--- src/rtl/uart_rx_fifo.sv ---
// First-word-fall-through byte FIFO behind the UART receiver: captures every done-tick byte
// and holds it until the consumer pops it; drops and flags pushes that arrive while full.
module uart_rx_fifo #(
  parameter int DBIT = 8,
  parameter int ADDR = 4
) (
  input  logic            i_clock,
  input  logic            i_reset,
  input  logic            i_wr,
  input  logic [DBIT-1:0] i_wr_data,
  input  logic            i_rd,
  input  logic            i_clr_ovf,
  output logic [DBIT-1:0] o_rd_data,
  output logic            o_empty,
  output logic            o_full,
  output logic [ADDR:0]   o_count,
  output logic            o_overflow
);

  localparam int            DEPTH    = 1 << ADDR;
  localparam logic [ADDR:0] FULL_CNT = (ADDR+1)'(DEPTH);
  localparam logic [ADDR:0] CNT_ONE  = (ADDR+1)'(1);
  localparam logic [ADDR-1:0] PTR_ONE = ADDR'(1);

  logic [DBIT-1:0] mem_q [DEPTH];
  logic [ADDR-1:0] wr_ptr_q, wr_ptr_d;
  logic [ADDR-1:0] rd_ptr_q, rd_ptr_d;
  logic [ADDR:0]   count_q, count_d;
  logic            ovf_q, ovf_d;
  logic            empty_s, full_s, do_push_s, do_pop_s;

  // Next-state: a pop on a full FIFO frees the slot, so a simultaneous push is accepted;
  // a pop on an empty FIFO is ignored even when a push lands in the same cycle.
  always_comb begin
    empty_s   = (count_q == '0);
    full_s    = (count_q == FULL_CNT);
    do_pop_s  = i_rd && !empty_s;
    do_push_s = i_wr && (!full_s || do_pop_s);
    wr_ptr_d  = wr_ptr_q;
    rd_ptr_d  = rd_ptr_q;
    count_d   = count_q;
    ovf_d     = ovf_q;

    if (do_push_s) begin
      wr_ptr_d = wr_ptr_q + PTR_ONE;
    end else begin
      wr_ptr_d = wr_ptr_q;
    end

    if (do_pop_s) begin
      rd_ptr_d = rd_ptr_q + PTR_ONE;
    end else begin
      rd_ptr_d = rd_ptr_q;
    end

    case ({do_push_s, do_pop_s})
      2'b10:   count_d = count_q + CNT_ONE;
      2'b01:   count_d = count_q - CNT_ONE;
      default: count_d = count_q;
    endcase

    // A dropped push takes priority over a clear in the same cycle.
    if (i_wr && !do_push_s) begin
      ovf_d = 1'b1;
    end else if (i_clr_ovf) begin
      ovf_d = 1'b0;
    end else begin
      ovf_d = ovf_q;
    end
  end

  // Control state register; reset discards everything in flight.
  always_ff @(posedge i_clock) begin
    if (i_reset) begin
      wr_ptr_q <= '0;
      rd_ptr_q <= '0;
      count_q  <= '0;
      ovf_q    <= 1'b0;
    end else begin
      wr_ptr_q <= wr_ptr_d;
      rd_ptr_q <= rd_ptr_d;
      count_q  <= count_d;
      ovf_q    <= ovf_d;
    end
  end

  // Storage array; contents survive reset, only the pointers are cleared.
  always_ff @(posedge i_clock) begin
    if (!i_reset && do_push_s) begin
      mem_q[wr_ptr_q] <= i_wr_data;
    end
  end

  assign o_rd_data  = empty_s ? '0 : mem_q[rd_ptr_q];
  assign o_empty    = empty_s;
  assign o_full     = full_s;
  assign o_count    = count_q;
  assign o_overflow = ovf_q;

endmodule

--- config.mk ---
export PLATFORM = asap7
export DESIGN_NAME = uart_rx_fifo
export DESIGN_NICKNAME = d
export VERILOG_FILES = /design/src/rtl/uart_rx_fifo.sv
export SDC_FILE = /design/constraint.sdc
export NUM_CORES = 1
export LEC_CHECK = 0
export BUFFER_PORTS_ARGS = -buffer_cell BUFx2_ASAP7_75t_R
export CAP_MARGIN = 0
export CORE_MARGIN = 1
export CORE_UTILIZATION = 40
export CORNER = TC
export DETAILED_ROUTE_END_ITERATION = 16
export HOLD_SLACK_MARGIN = 8.0
export PLACE_DENSITY = 0.6
export SYNTH_ARGS = -nofsm -noshare
export SYNTH_HDL_FRONTEND = slang
export SYNTH_SLANG_ARGS = --single-unit
--- constraint.sdc ---
# times in ps, capacitances in fF
create_clock -name i_clock -period 500 [get_ports i_clock]
set_input_delay 25 -clock i_clock [delete_from_list [all_inputs] [get_ports i_clock]]
set_output_delay 25 -clock i_clock [all_outputs]
set_load 0.5 [all_outputs]
* Yosys cells after proc, flatten, opt, wreduce, memory -nomap -nowiden
Memories as Yosys holds them, arrays and structs flattened. A register that Yosys moved wholly into a read port is not among the register bits.
Cells that the tools add are included.
** Word-level totals
- Input port bits :: 13
- Memories kept :: 1
- Logic and storage cells :: 32
- Register bits :: 14
- Memory bits (writable) :: 128
- Output and inout port bits :: 16
** Operators by class
- Mux-type cells :: 8
- Reduce and logical (&&, ||, !) cells :: 12
- Add/subtract/negate cells :: 4
- Equal/unequal tests :: 3
** Memories
- mem_q :: depth 16, width 8, rd ports 1, clocked after memory_dff 1, write ports 1, line 25 : logic [DBIT-1:0] mem_q [DEPTH];
** Operators with widths (count)
- 5-bit case mux with 2 select lines :: 1
- 4-bit by 1-bit adder with 4-bit output, second input constant :: 2
- 4-bit 2-to-1 mux :: 2
- 8-bit 2-to-1 mux :: 1
- 5-bit by 1-bit adder with 5-bit output, second input constant :: 1
- 5-bit equality test, second input constant :: 1
- 5-bit zero test :: 1
- 5-bit by 1-bit subtractor with 5-bit output, second input constant :: 1
- 1-bit logical AND :: 4
- 1-bit zero test :: 4
- 1-bit 2-to-1 mux :: 4
- 2-bit nonzero test :: 2
- 2-bit by 1-bit equality test with 1-bit output, second input constant :: 1
- 2-bit equality test, second input constant :: 1
- 1-bit logical OR :: 1

* Logic depth before layout (Yosys ltp)
Gate-level depths: netlist of run 1.
- Word-level depth :: 8
- Gate-level depth with buffers :: 14

* Worst setup path after synthesis of run 1
OpenSTA, ideal clock, no wires.
- Path type :: register to register
- Start :: reg count_q[0], in the netlist o_count[0]
- End :: reg count_q[3], in the netlist o_count[3]
- Setup time :: 17.4 ps
- Data arrival time :: 380.1 ps
- Stages on the path, launching flop included :: 15
- Slack :: 102.5 ps
- Period minus slack after synthesis :: 397.5 ps
- Cell sequence :: DFFHQNx1 -> AND4x1 -> BUFx6f -> NAND2x2 -> INVx4 -> OR3x2 -> INVx3 -> FAx1 -> INVx1 -> FAx1 -> INVx1 -> OR4x1 -> OA211x2 -> XNOR2x1 -> AND2x2
** On the way
- Word-level cells in the longest chain between the ends :: 7
- Elaborated cells on any way between the ends :: 13
- Those cells by class :: 2 x add/sub; 3 x eq/ne; 1 x mux; 7 x reduce/logical
** Ends and longest elaborated chain
- start, declared :: line 28 : logic [ADDR:0] count_q, count_d;
- start signal, assigned :: line 82 : count_q <= count_d;
- 5-bit zero test * :: line 35 : empty_s = (count_q == '0);
- via o_empty :: line 14 : output logic o_empty,
- 1-bit zero test * :: line 37 : do_pop_s = i_rd && !empty_s;
- 1-bit logical AND * :: line 37
- 1-bit logical OR :: line 38 : do_push_s = i_wr && (!full_s || do_pop_s);
- 1-bit logical AND :: line 38
- 2-bit by 1-bit equality test with 1-bit output / 2-bit equality test (equally long branches) :: line 56 : case ({do_push_s, do_pop_s})
- 5-bit case mux with 2 select lines / 2-bit nonzero test (equally long branches)
The timed path passes the listed nets; every way through them passes the cells marked *.
A chain may end at the register's enable or synchronous reset.

==> impl_metrics.csv, run 1 <==
group,metric,value,unit
grt,grt_pass1_wl,3010,µm
grt,grt_overflow,0,
cts,cts.hold.buffers_added,32,
yosys,syn_inst,804,
floorplan,dieWidth,17.9,µm
cts,cts_repair_resize_count,0,
placed_design,buffer_ports.inserted,28,
cells_and_area,n_antenna_cell,0,
timing,final_min_period_over_clock_period,95.4,%
routing,routedWlPerCell,2.01,µm
cells_and_area,post-route-cell-area,111,µm²
power,powerDensity,11700,nW/µm²
worst_setup_path,path_cells,"BUFx10 -> OA211x2 -> AO21x1 -> OA21x2 -> AO21x1 -> BUFx2",
worst_setup_path,r2r_cells,13,
power,vdd.ir_drop.worst,4800,µV
timing,finalWorstSetupSlack,23.1,ps
power,p_leak,100,nW
placed_design,place_hpwl,1170,µm
cts,clock-root-buffer,"BUFx4_ASAP7_75t_R",
routing,first_pass_iters,4,
timing,slew_violations,0,
cells_and_area,final_util,44.8,%
yosys,post_synth_main_area_contributors,"DFFHQNx1_ASAP7_75t_R 42%, AO21x1_ASAP7_75t_R 13%, NOR2x1_ASAP7_75t_R 12%",
routing,m3RoutedLength,892,µm
yosys,postSynthNetCount,819,
cts,clk_pin_slew,16,ps
worst_setup_path,worst-path-max-fanout,53,
placed_design,dp_cells,897,
timing,totalNegativeSetupSlack,0,ps
floorplan,io_pins,29,
placed_design,detailed_place.area,102,µm²
floorplan,coreArea,248,µm²
floorplan,dieHeight,17.9,µm
placed_design,globalplace.congestion,0.529,
yosys,netlist-cell-type-count,32,
floorplan,floorplan.initialDensity,40.7,%
routing,detailroute.via_count,6546,
cts,cts_tree,"done",
routing,detail_route.wirelength.m2,918,µm
worst_setup_path,critical_path_class,"flop to output port",
timing,worst_max_slew_margin_expressed_relative_to_the_limit,27.4,%
yosys,post-synth-top-area-fraction,42.2,%
cts,insertion_delay,84,ps
cells_and_area,layout_common_cells,"154 x AO21x1_ASAP7_75t_R, 145 x DFFHQNx1_ASAP7_75t_R, 139 x NOR2x1_ASAP7_75t_R, 81 x INVx1_ASAP7_75t_R, 61 x BUFx2_ASAP7_75t_R",
cells_and_area,final_cells,962,
floorplan,die_outline_area,319,µm²
yosys,postSynthRegisterBits,146,
hold_path,worst_hold_path_cell_count,4,
routing,wl_m4,96,µm
floorplan,floorplan.rows,58,
cells_and_area,area_growth,10.2,%
worst_setup_path,setup.worst_path.start_class,"flop",
cts,tritoncts_num_sinks,146,
timing,timing_hold_violations_final,0,
routing,drt_first_iter_violations,105,
worst_setup_path,cpPeakStageDelay,117,ps
job,max_cap_violations,0,
routing,post_drt_via_cell_ratio,6.80,
yosys,post-synth-top-area-cell,"DFFHQNx1_ASAP7_75t_R",
grt,grt_pass1_vias,5882,
worst_setup_path,worstPathArrival,452,ps
timing,min_period,477,ps
cts,ctsLongestPathBuffers,2,
yosys,synthesis.area,101,µm²
status,outcome,"finished clean",
worst_setup_path,crit_path_top_delay_cell,"DFFHQNx3_ASAP7_75t_R",
cts,htreeDepth,4,
hold_path,min_delay_worst_endpoint,"wr_ptr_q[0]",
yosys,seq_area_frac_synth,42.2,%
cells_and_area,layout.nets,848,
placed_design,place_ws,92.7,ps
hold_path,timing.hold.worst.start,"i_wr",
routing,drt_drc_violations_left,0,
routing,total_wirelength_of_the_detailed_routed_design,1940,µm
cells_and_area,fraction_of_final_layout_cells_sized_beyond_drive_strength_1,23.0,%
hold_path,min-delay-path-class,"primary input to flop",
yosys,synth_xor_xnor_area_share,0.839,%
routing,number_of_nets_with_antenna_violations_after_detailed_routing,0,
worst_setup_path,reg2reg_from,"o_count[0]",
cells_and_area,most_common_library_cell_in_the_layout_ignoring_fill_and_taps,"AO21x1_ASAP7_75t_R",
timing,max_slew.worst_pin.slew,232,ps
worst_setup_path,r2r-end,"o_count[3]",
worst_setup_path,worst-endpoint-required,475,ps
grt,grt_start_max_net_pins,54,
yosys,synth-adder-area-share,0.405,%
yosys,compound_gate_portion_of_the_synthesized_area,22.4,%
yosys,ys_warn_count,1,
timing,timing.fmax,2100,MHz
yosys,synth_comb_area_leader,"simple AND/OR/NAND/NOR gates",
cts,postCtsSetupRepairBufs,0,
timing,setup_violations,0,
grt,global_route.usage.total,7.45,%
cts,cts_buffers,17,
worst_setup_path,critPathCaptureType,"output port",
yosys,post_synth_and_or_nand_nor_area_fraction,25.7,%
worst_setup_path,r2r_setup_slack,97,ps
timing,rsz_0062_raised_after_global_routing,"no",
yosys,synthesis.area_per_instance,0.125,µm²
worst_setup_path,crit_path_frequent_cell,"AO21x1_ASAP7_75t_R",
timing,clk_skew,5.22,ps
## kinds of logic (layout without fill, tap and decap cells)
kind of cell,Yosys count,after routing
AO/OA/AOI/OAI,231,231
XOR/XNOR,5,5
AND/OR/NAND/NOR,280,280
flip-flops,146,146
buffers and inverters,140,182
adder cells (fa/ha/maj),2,2
## through the flow
step | power, mW | hold WS [ps]
floorplan | 0.836 | 19.7
global placement | 0.896 | 42.6
detailed placement | 0.896 | 43.1
CTS | 1.30 | 8.45
global route | 1.33 | 10.1
finish | 1.29 | 14.0
## metal layers
layer	share of wire, %	vias to the layer above	global-route usage, %
M2	47	3614	19.0
M4	5.0	27	2.06
M7	0	-	0
M6	0	0	0
M1	-	2698	-
M5	1.5	0	1.71
M3	46	207	13.8
## how the worst max path moves through the flow
stage	startpoint	endpoint	slack, ps	depth (start not counted)
6_report	flop	o_rd_data[7]	23	6
3_5_place_dp	o_count[0]	o_count[3]	93	13
2_1_floorplan	o_count[0]	o_count[3]	102	14
4_1_cts	flop	o_rd_data[7]	55	6
5_1_grt	flop	o_rd_data[7]	26	6
3_3_place_gp	o_count[0]	o_count[3]	98	13
## Yosys cell counts
| library cell | n |
|---|---|
| BUFx4f_ASAP7_75t_R | 1 |
| DFFHQNx1_ASAP7_75t_R | 146 |
| BUFx3_ASAP7_75t_R | 16 |
| OAI22x1_ASAP7_75t_R | 1 |
| NAND2x2_ASAP7_75t_R | 2 |
| OR3x2_ASAP7_75t_R | 1 |
| BUFx2_ASAP7_75t_R | 34 |
| OR3x1_ASAP7_75t_R | 29 |
| XOR2x1_ASAP7_75t_R | 1 |
| NAND2x1_ASAP7_75t_R | 59 |
| XNOR2x1_ASAP7_75t_R | 2 |
| NOR3x1_ASAP7_75t_R | 1 |
| AND3x1_ASAP7_75t_R | 14 |
| XNOR2x2_ASAP7_75t_R | 1 |
| XOR2x2_ASAP7_75t_R | 1 |
| OA21x2_ASAP7_75t_R | 9 |
| OR4x1_ASAP7_75t_R | 2 |
| NAND3x1_ASAP7_75t_R | 3 |
| AO21x1_ASAP7_75t_R | 154 |
| OAI21x1_ASAP7_75t_R | 3 |
| AND4x1_ASAP7_75t_R | 10 |
| BUFx6f_ASAP7_75t_R | 6 |
| AND2x4_ASAP7_75t_R | 13 |
| FAx1_ASAP7_75t_R | 2 |
| INVx3_ASAP7_75t_R | 1 |
| INVx1_ASAP7_75t_R | 81 |
| AOI211x1_ASAP7_75t_R | 3 |
| INVx4_ASAP7_75t_R | 1 |
| NOR2x1_ASAP7_75t_R | 139 |
| AOI21x1_ASAP7_75t_R | 2 |
| OA211x2_ASAP7_75t_R | 59 |
| AND2x2_ASAP7_75t_R | 7 |
## worst max-delay path, delay by kind of cell, from the launching register on
kind	cells	cell delay, ps
compound gates	4	132
buf+inv	2	76
flops	1	117
## area by class of cell
cell class	count	area (µm²)
clock inverters	8	0.831
fillers	1246	137
well taps	116	3.38
clock buffers	24	5.73
inverters	83	3.70
multi-input cells	518	49.6
flip-flops and latches	146	42.6
repair buffers	67	5.15
## state kept, by name (all words and copies together) (netlist names), named ones only
register    count
rd_ptr_q        4
o_overflow      1
wr_ptr_q        4
o_count         5
mem_q         128
## report_power, final
part / internal [mW] / switching, mW / leakage (nW)
logic: 0.225 / 0.181 / 58.3
clock network: 0.254 / 0.152 / 9.87
registers: 0.437 / 0.0463 / 32.0
No activity file was read; power rests on OpenSTA's default activity.
==> run 2, diff against run 1 <==
--- a/config.mk
+++ b/config.mk
@@ -13,6 +13,7 @@
 export DETAILED_ROUTE_END_ITERATION = 16
 export HOLD_SLACK_MARGIN = 8.0
 export PLACE_DENSITY = 0.6
+export REMOVE_ABC_BUFFERS = 1
 export SYNTH_ARGS = -nofsm -noshare
 export SYNTH_HDL_FRONTEND = slang
 export SYNTH_SLANG_ARGS = --single-unit
==> impl_metrics.csv, run 2 (synthesis gave the netlist of run 1 again) <==
group,metric,value,unit
cts,tritoncts_num_sinks,146,
power,intPower,0.876,mW
timing,timing_hold_violations_final,0,
routing,post_drt_via_cell_ratio,6.71,
routing,total_wirelength_of_the_detailed_routed_design,1790,µm
cells_and_area,most_common_library_cell_in_the_layout_ignoring_fill_and_taps,"AO21x1_ASAP7_75t_R",
worst_setup_path,cpPeakStageDelay,117,ps
cells_and_area,n_antenna_cell,0,
timing,finalWorstSetupSlack,54.7,ps
worst_setup_path,worstPathArrival,420,ps
cts,insertion_delay,86,ps
floorplan,floorplan.rows,58,
power,p_leak,98.2,nW
cts,htreeDepth,4,
grt,grt_overflow,0,
placed_design,place_ws,97.0,ps
grt,global_route.usage.total,6.94,%
cells_and_area,layout.nets,846,
status,outcome,"finished clean",
worst_setup_path,worst-path-max-fanout,42,
timing,min_period,445,ps
cts,cts_tree,"done",
placed_design,detailed_place.area,102,µm²
cells_and_area,final_cells,960,
routing,routedWlPerCell,1.86,µm
worst_setup_path,critical_path_class,"flop to output port",
cts,cts_buffers,17,
cells_and_area,largest_reg_flops,128,
floorplan,dieWidth,17.9,µm
routing,drt_first_iter_violations,155,
timing,slew_violations,0,
cts,ctsLongestPathBuffers,2,
timing,clk_skew,7.35,ps
placed_design,globalplace.congestion,0.533,
power,sequentialPowerShare,39.0,%
floorplan,floorplan.initialDensity,40.7,%
grt,grt_pass1_wl,2870,µm
timing,totalNegativeSetupSlack,0,ps
cells_and_area,top_register,"mem_q",
cells_and_area,fraction_of_final_layout_cells_sized_beyond_drive_strength_1,22.9,%
worst_setup_path,path_cells,"BUFx6f -> OA211x2 -> OR3x1 -> OA21x2 -> AO21x1 -> BUFx2",
worst_setup_path,crit_path_top_delay_cell,"DFFHQNx3_ASAP7_75t_R",
power,report.power.total,1.24,mW
timing,final_min_period_over_clock_period,89.1,%
cells_and_area,final_util,44.5,%
timing,setup_violations,0,
cts,clk_pin_slew,15,ps
power,vdd.ir_drop.worst,3410,µV
power,pwr-share-clk,28.8,%
hold_path,min-delay-path-class,"primary input to flop",
timing,timing.fmax,2250,MHz
routing,number_of_nets_with_antenna_violations_after_detailed_routing,0,
cells_and_area,post-route-cell-area,110,µm²
worst_setup_path,setup.worst_path.start_class,"flop",
timing,rsz_0062_raised_after_global_routing,"no",
routing,detailroute.via_count,6443,
floorplan,io_pins,29,
floorplan,dieHeight,17.9,µm
cts,clock-root-buffer,"BUFx4_ASAP7_75t_R",
placed_design,place_hpwl,1110,µm
timing,worst_max_slew_margin_expressed_relative_to_the_limit,33.1,%
placed_design,dp_cells,897,
power,p_sw_share,29.4,%
grt,grt_pass1_vias,5960,
power,p_switching,0.366,mW
power,power_frac_comb,32.2,%
worst_setup_path,worst-endpoint-required,475,ps
power,powerDensity,11300,nW/µm²
cells_and_area,layout_common_cells,"154 x AO21x1_ASAP7_75t_R, 145 x DFFHQNx1_ASAP7_75t_R, 139 x NOR2x1_ASAP7_75t_R, 81 x INVx1_ASAP7_75t_R",
job,max_cap_violations,0,
timing,max_slew.worst_pin.slew,214,ps
grt,grt_start_max_net_pins,43,
cells_and_area,area_growth,9.32,%
timing,fin_worst_hold_slack,13.9,ps
placed_design,buffer_ports.inserted,28,
routing,first_pass_iters,4,
floorplan,die_outline_area,319,µm²
worst_setup_path,critPathCaptureType,"output port",
routing,drt_drc_violations_left,0,
floorplan,coreArea,248,µm²
-- run 2: cell count changes in the layout (fill, tap and decap cells not counted) --
| cell | delta |
|---|---|
| INVx6_ASAP7_75t_R | -5 |
| BUFx24_ASAP7_75t_R | -3 |
| BUFx2_ASAP7_75t_R | -2 |
| BUFx4f_ASAP7_75t_R | +2 |
| INVx5_ASAP7_75t_R | +2 |
| BUFx10_ASAP7_75t_R | +1 |
| BUFx6f_ASAP7_75t_R | +1 |
| CKINVDCx5p33_ASAP7_75t_R | +1 |
| INVx3_ASAP7_75t_R | +1 |
-- run 2: power groups by stage --
| stage | Combinational [mW] | Sequential [mW] | Clock [mW] |
|---|---|---|---|
| final | 0.400 | 0.484 | 0.358 |
| after global routing | 0.422 | 0.487 | 0.372 |
| after CTS | 0.404 | 0.485 | 0.361 |
| after detailed placement | 0.398 | 0.495 | 0 |
| after global placement | 0.397 | 0.495 | 0 |
| after floorplan | 0.312 | 0.510 | 0 |
-- run 2: worst max-delay path: cells and delay by family, from the launching register on --
| kind | cells | cell delay (ps) |
|---|---|---|
| buf+inv | 2 | 75 |
| flops | 1 | 117 |
| compound gates | 3 | 88 |
| simple gates | 1 | 31 |
-- run 2: path summary, 6_finish.rpt --
path                             startpoint           end  slack (ps)  cells after the start
worst max-delay path                   flop  o_rd_data[2]          55                      6
worst min-delay path              i_clr_ovf    o_overflow          14                      6
worst max register to register   o_count[2]    o_count[3]          95                     13
worst min register to register  rd_ptr_q[2]          flop          68                      2
-- run 2: layout make-up --
cell class / instances / area, µm²
Fill cell: 1287 / 138
Timing Repair Buffer: 65 / 4.94
Clock inverter: 7 / 0.846
Sequential cell: 146 / 42.6
Clock buffer: 25 / 5.06
Multi-Input combinational cell: 518 / 49.6
Tap cell: 116 / 3.38
Inverter: 83 / 3.70
-- run 2: layer usage --
metal  vias up  global-route usage, %  wire (µm)  part of all wire (%)
M7           -                      0          0                     0
M6           0                      0          0                     0
M5           0                   1.54         24                   1.3
M4          23                   2.12         93                   5.2
M3         190                   13.6        835                    47
M2        3535                   16.7        833                    47
M1        2695                      -          -                     -
-- run 2: repair_timing --
| action | in CTS | in global routing |
|---|---|---|
| setup buffers | 0 | 0 |
| resized for setup | 0 | 0 |
| endpoints found under the hold margin | 134 | 0 |
| hold buffers | 31 | 0 |
==> run 3, diff against run 2 <==
--- a/config.mk
+++ b/config.mk
@@ -12,7 +12,7 @@
 export CORNER = TC
 export DETAILED_ROUTE_END_ITERATION = 16
 export HOLD_SLACK_MARGIN = 8.0
-export PLACE_DENSITY = 0.6
+export PLACE_DENSITY = 0.62
 export REMOVE_ABC_BUFFERS = 1
 export SYNTH_ARGS = -nofsm -noshare
 export SYNTH_HDL_FRONTEND = slang
==> constraint.sdc (replaced) <==
# times in ps, capacitances in fF
create_clock -name i_clock -period 395 [get_ports i_clock]
set_input_delay 19.75 -clock i_clock [delete_from_list [all_inputs] [get_ports i_clock]]
set_output_delay 19.75 -clock i_clock [all_outputs]
set_load 0.5 [all_outputs]
==> impl_metrics.csv, run 3 (synthesis gave the netlist of run 1 again) <==
group,metric,value,unit
worst_setup_path,setup.worst_path.start_class,"flop",
worst_setup_path,reg2reg_from,"o_count[0]",
cts,clock-root-buffer,"BUFx4_ASAP7_75t_R",
placed_design,buffer_ports.inserted,28,
routing,first_pass_iters,4,
cells_and_area,area_growth,11.9,%
cts,htreeDepth,4,
grt,global_route.usage.total,7.08,%
floorplan,io_pins,29,
routing,routedWlPerCell,1.90,µm
status,outcome,"finished clean",
floorplan,die_outline_area,319,µm²
timing,slew_violations,0,
power,sequentialPowerShare,37.3,%
routing,detailroute.via_count,6595,
placed_design,place_hpwl,1130,µm
timing,clk_skew,6.81,ps
cts,clk_pin_slew,16,ps
power,vdd.ir_drop.worst,4430,µV
hold_path,min-delay-path-class,"primary input to flop",
cts,cts_buffers,17,
worst_setup_path,worstPathArrival,365,ps
worst_setup_path,r2r_cells,13,
floorplan,dieHeight,17.9,µm
power,intPower,1.14,mW
timing,rsz_0062_raised_after_global_routing,"yes",
timing,worst_max_slew_margin_expressed_relative_to_the_limit,53.6,%
cells_and_area,layout.filler_cells,1269,
power,p_leak,105,nW
routing,drt_first_iter_violations,162,
grt,grt_overflow,0,
worst_setup_path,critical_path_class,"flop to output port",
cts,ctsLongestPathBuffers,2,
cells_and_area,layout.nets,866,
power,powerDensity,14300,nW/µm²
floorplan,floorplan.rows,58,
power,p_switching,0.477,mW
cells_and_area,largest_reg_flops,128,
routing,drt_drc_violations_left,0,
worst_setup_path,worst-endpoint-required,375,ps
timing,totalNegativeSetupSlack,0,ps
cells_and_area,top_register,"mem_q",
floorplan,floorplan.initialDensity,40.7,%
worst_setup_path,r2r_setup_slack,12,ps
timing,timing.fmax,2600,MHz
cells_and_area,layout_common_cells,"154 x AO21x1_ASAP7_75t_R, 145 x DFFHQNx1_ASAP7_75t_R, 139 x NOR2x1_ASAP7_75t_R, 80 x INVx1_ASAP7_75t_R",
worst_setup_path,r2r-end,"o_count[3]",
timing,timing_hold_violations_final,0,
cts,insertion_delay,85,ps
grt,grt_pass1_vias,6012,
worst_setup_path,endpoint,"o_rd_data[0]",
cts,tritoncts_num_sinks,146,
timing,max_slew.worst_pin.slew,148,ps
worst_setup_path,critPathCaptureType,"output port",
timing,setup_violations,0,
grt,grt_start_max_net_pins,54,
floorplan,coreArea,248,µm²
cells_and_area,n_antenna_cell,0,
power,pwr-share-clk,28.0,%
routing,post_drt_via_cell_ratio,6.73,
placed_design,globalplace.congestion,0.531,
floorplan,dieWidth,17.9,µm
timing,min_period,385,ps
job,max_cap_violations,0,
power,p_sw_share,29.5,%
cells_and_area,most_common_library_cell_in_the_layout_ignoring_fill_and_taps,"AO21x1_ASAP7_75t_R",
routing,number_of_nets_with_antenna_violations_after_detailed_routing,0,
routing,total_wirelength_of_the_detailed_routed_design,1870,µm
cells_and_area,final_util,45.5,%
worst_setup_path,worst-path-max-fanout,27,
cells_and_area,fraction_of_final_layout_cells_sized_beyond_drive_strength_1,24.9,%
power,power_frac_comb,34.7,%
timing,final_min_period_over_clock_period,97.4,%
cts,cts_tree,"done",
grt,grt_pass1_wl,2940,µm
run 3: changes by cell type in the layout (fill, tap and decap cells not counted), sizes merged:
cell     change
BUF         +19
CKINVDC      -1
INV          +2
run 3: routing by layer:
layer,routed length [µm],GRT usage (%)
M2,875,17.7
M6,0,0
M5,24,1.52
M4,101,1.94
M7,0,0
M3,864,13.5
run 3: area by class of cell:
cell class,count,area (µm²),share of cell area [%]
Tap cell,116,3.38,3.00
Multi-Input combinational cell,518,49.6,44.0
Clock inverter,8,0.729,0.646
Sequential cell,146,42.6,37.8
Clock buffer,24,4.96,4.40
Timing Repair Buffer,85,7.74,6.86
Inverter,83,3.72,3.30
run 3: worst min path at each step:
stage | from | end | slack (ps) | depth (start not counted)
after floorplan | i_reset | o_count[4] | 14 | 1
after global placement | i_reset | o_count[4] | 38 | 2
after detailed placement | i_reset | o_count[4] | 37 | 2
after CTS | i_wr_data[7] | mem_q[12][7] | 13 | 4
after global routing | i_wr_data[4] | mem_q[12][4] | 12 | 4
final | i_wr_data[6] | mem_q[14][6] | 14 | 4
run 3: worst max-delay path, cell delays in order, from the launching register on:
cell and delay, ps:
DFFHQNx3_ASAP7_75t_R 85, BUFx6f_ASAP7_75t_R 28, BUFx16f_ASAP7_75t_R 22, OA211x2_ASAP7_75t_R 38
OR3x1_ASAP7_75t_R 30, AND3x1_ASAP7_75t_R 19, AO21x1_ASAP7_75t_R 27, BUFx3_ASAP7_75t_R 21
run 3: power groups by stage:
stage                     Clock (mW)  Combinational [mW]  Sequential, mW
final                          0.452               0.561           0.603
after floorplan                    0               0.395           0.646
after global routing           0.471               0.592           0.607
after detailed placement           0               0.526           0.618
after CTS                      0.456               0.534           0.604
after global placement             0               0.525           0.618
run 3: metrics by stage:
| stage | hold slack [ps] | std cells | setup slack (ps) | power, mW | cell area, µm² |
|---|---|---|---|---|---|
| after global routing | 12.3 | 980 | -2.10 | 1.67 | 113 |
| after floorplan | 14.5 | 747 | -223 | 1.04 | 95.9 |
| after CTS | 13.3 | 969 | 2.64 | 1.59 | 111 |
| final | 13.7 | 980 | 10.2 | 1.62 | 113 |
| after global placement | 37.6 | 907 | 15.5 | 1.14 | 103 |
| after detailed placement | 36.8 | 907 | 8.58 | 1.14 | 103 |
run 3: what timing repair did:
item                                    CTS  global route
resized for setup                         2            19
endpoints found under the hold margin   144             0
endpoints found under the setup margin    3             9
setup buffers                             0             8
cloned                                    0             3
hold buffers                             30             0
pin swaps                                 0             6
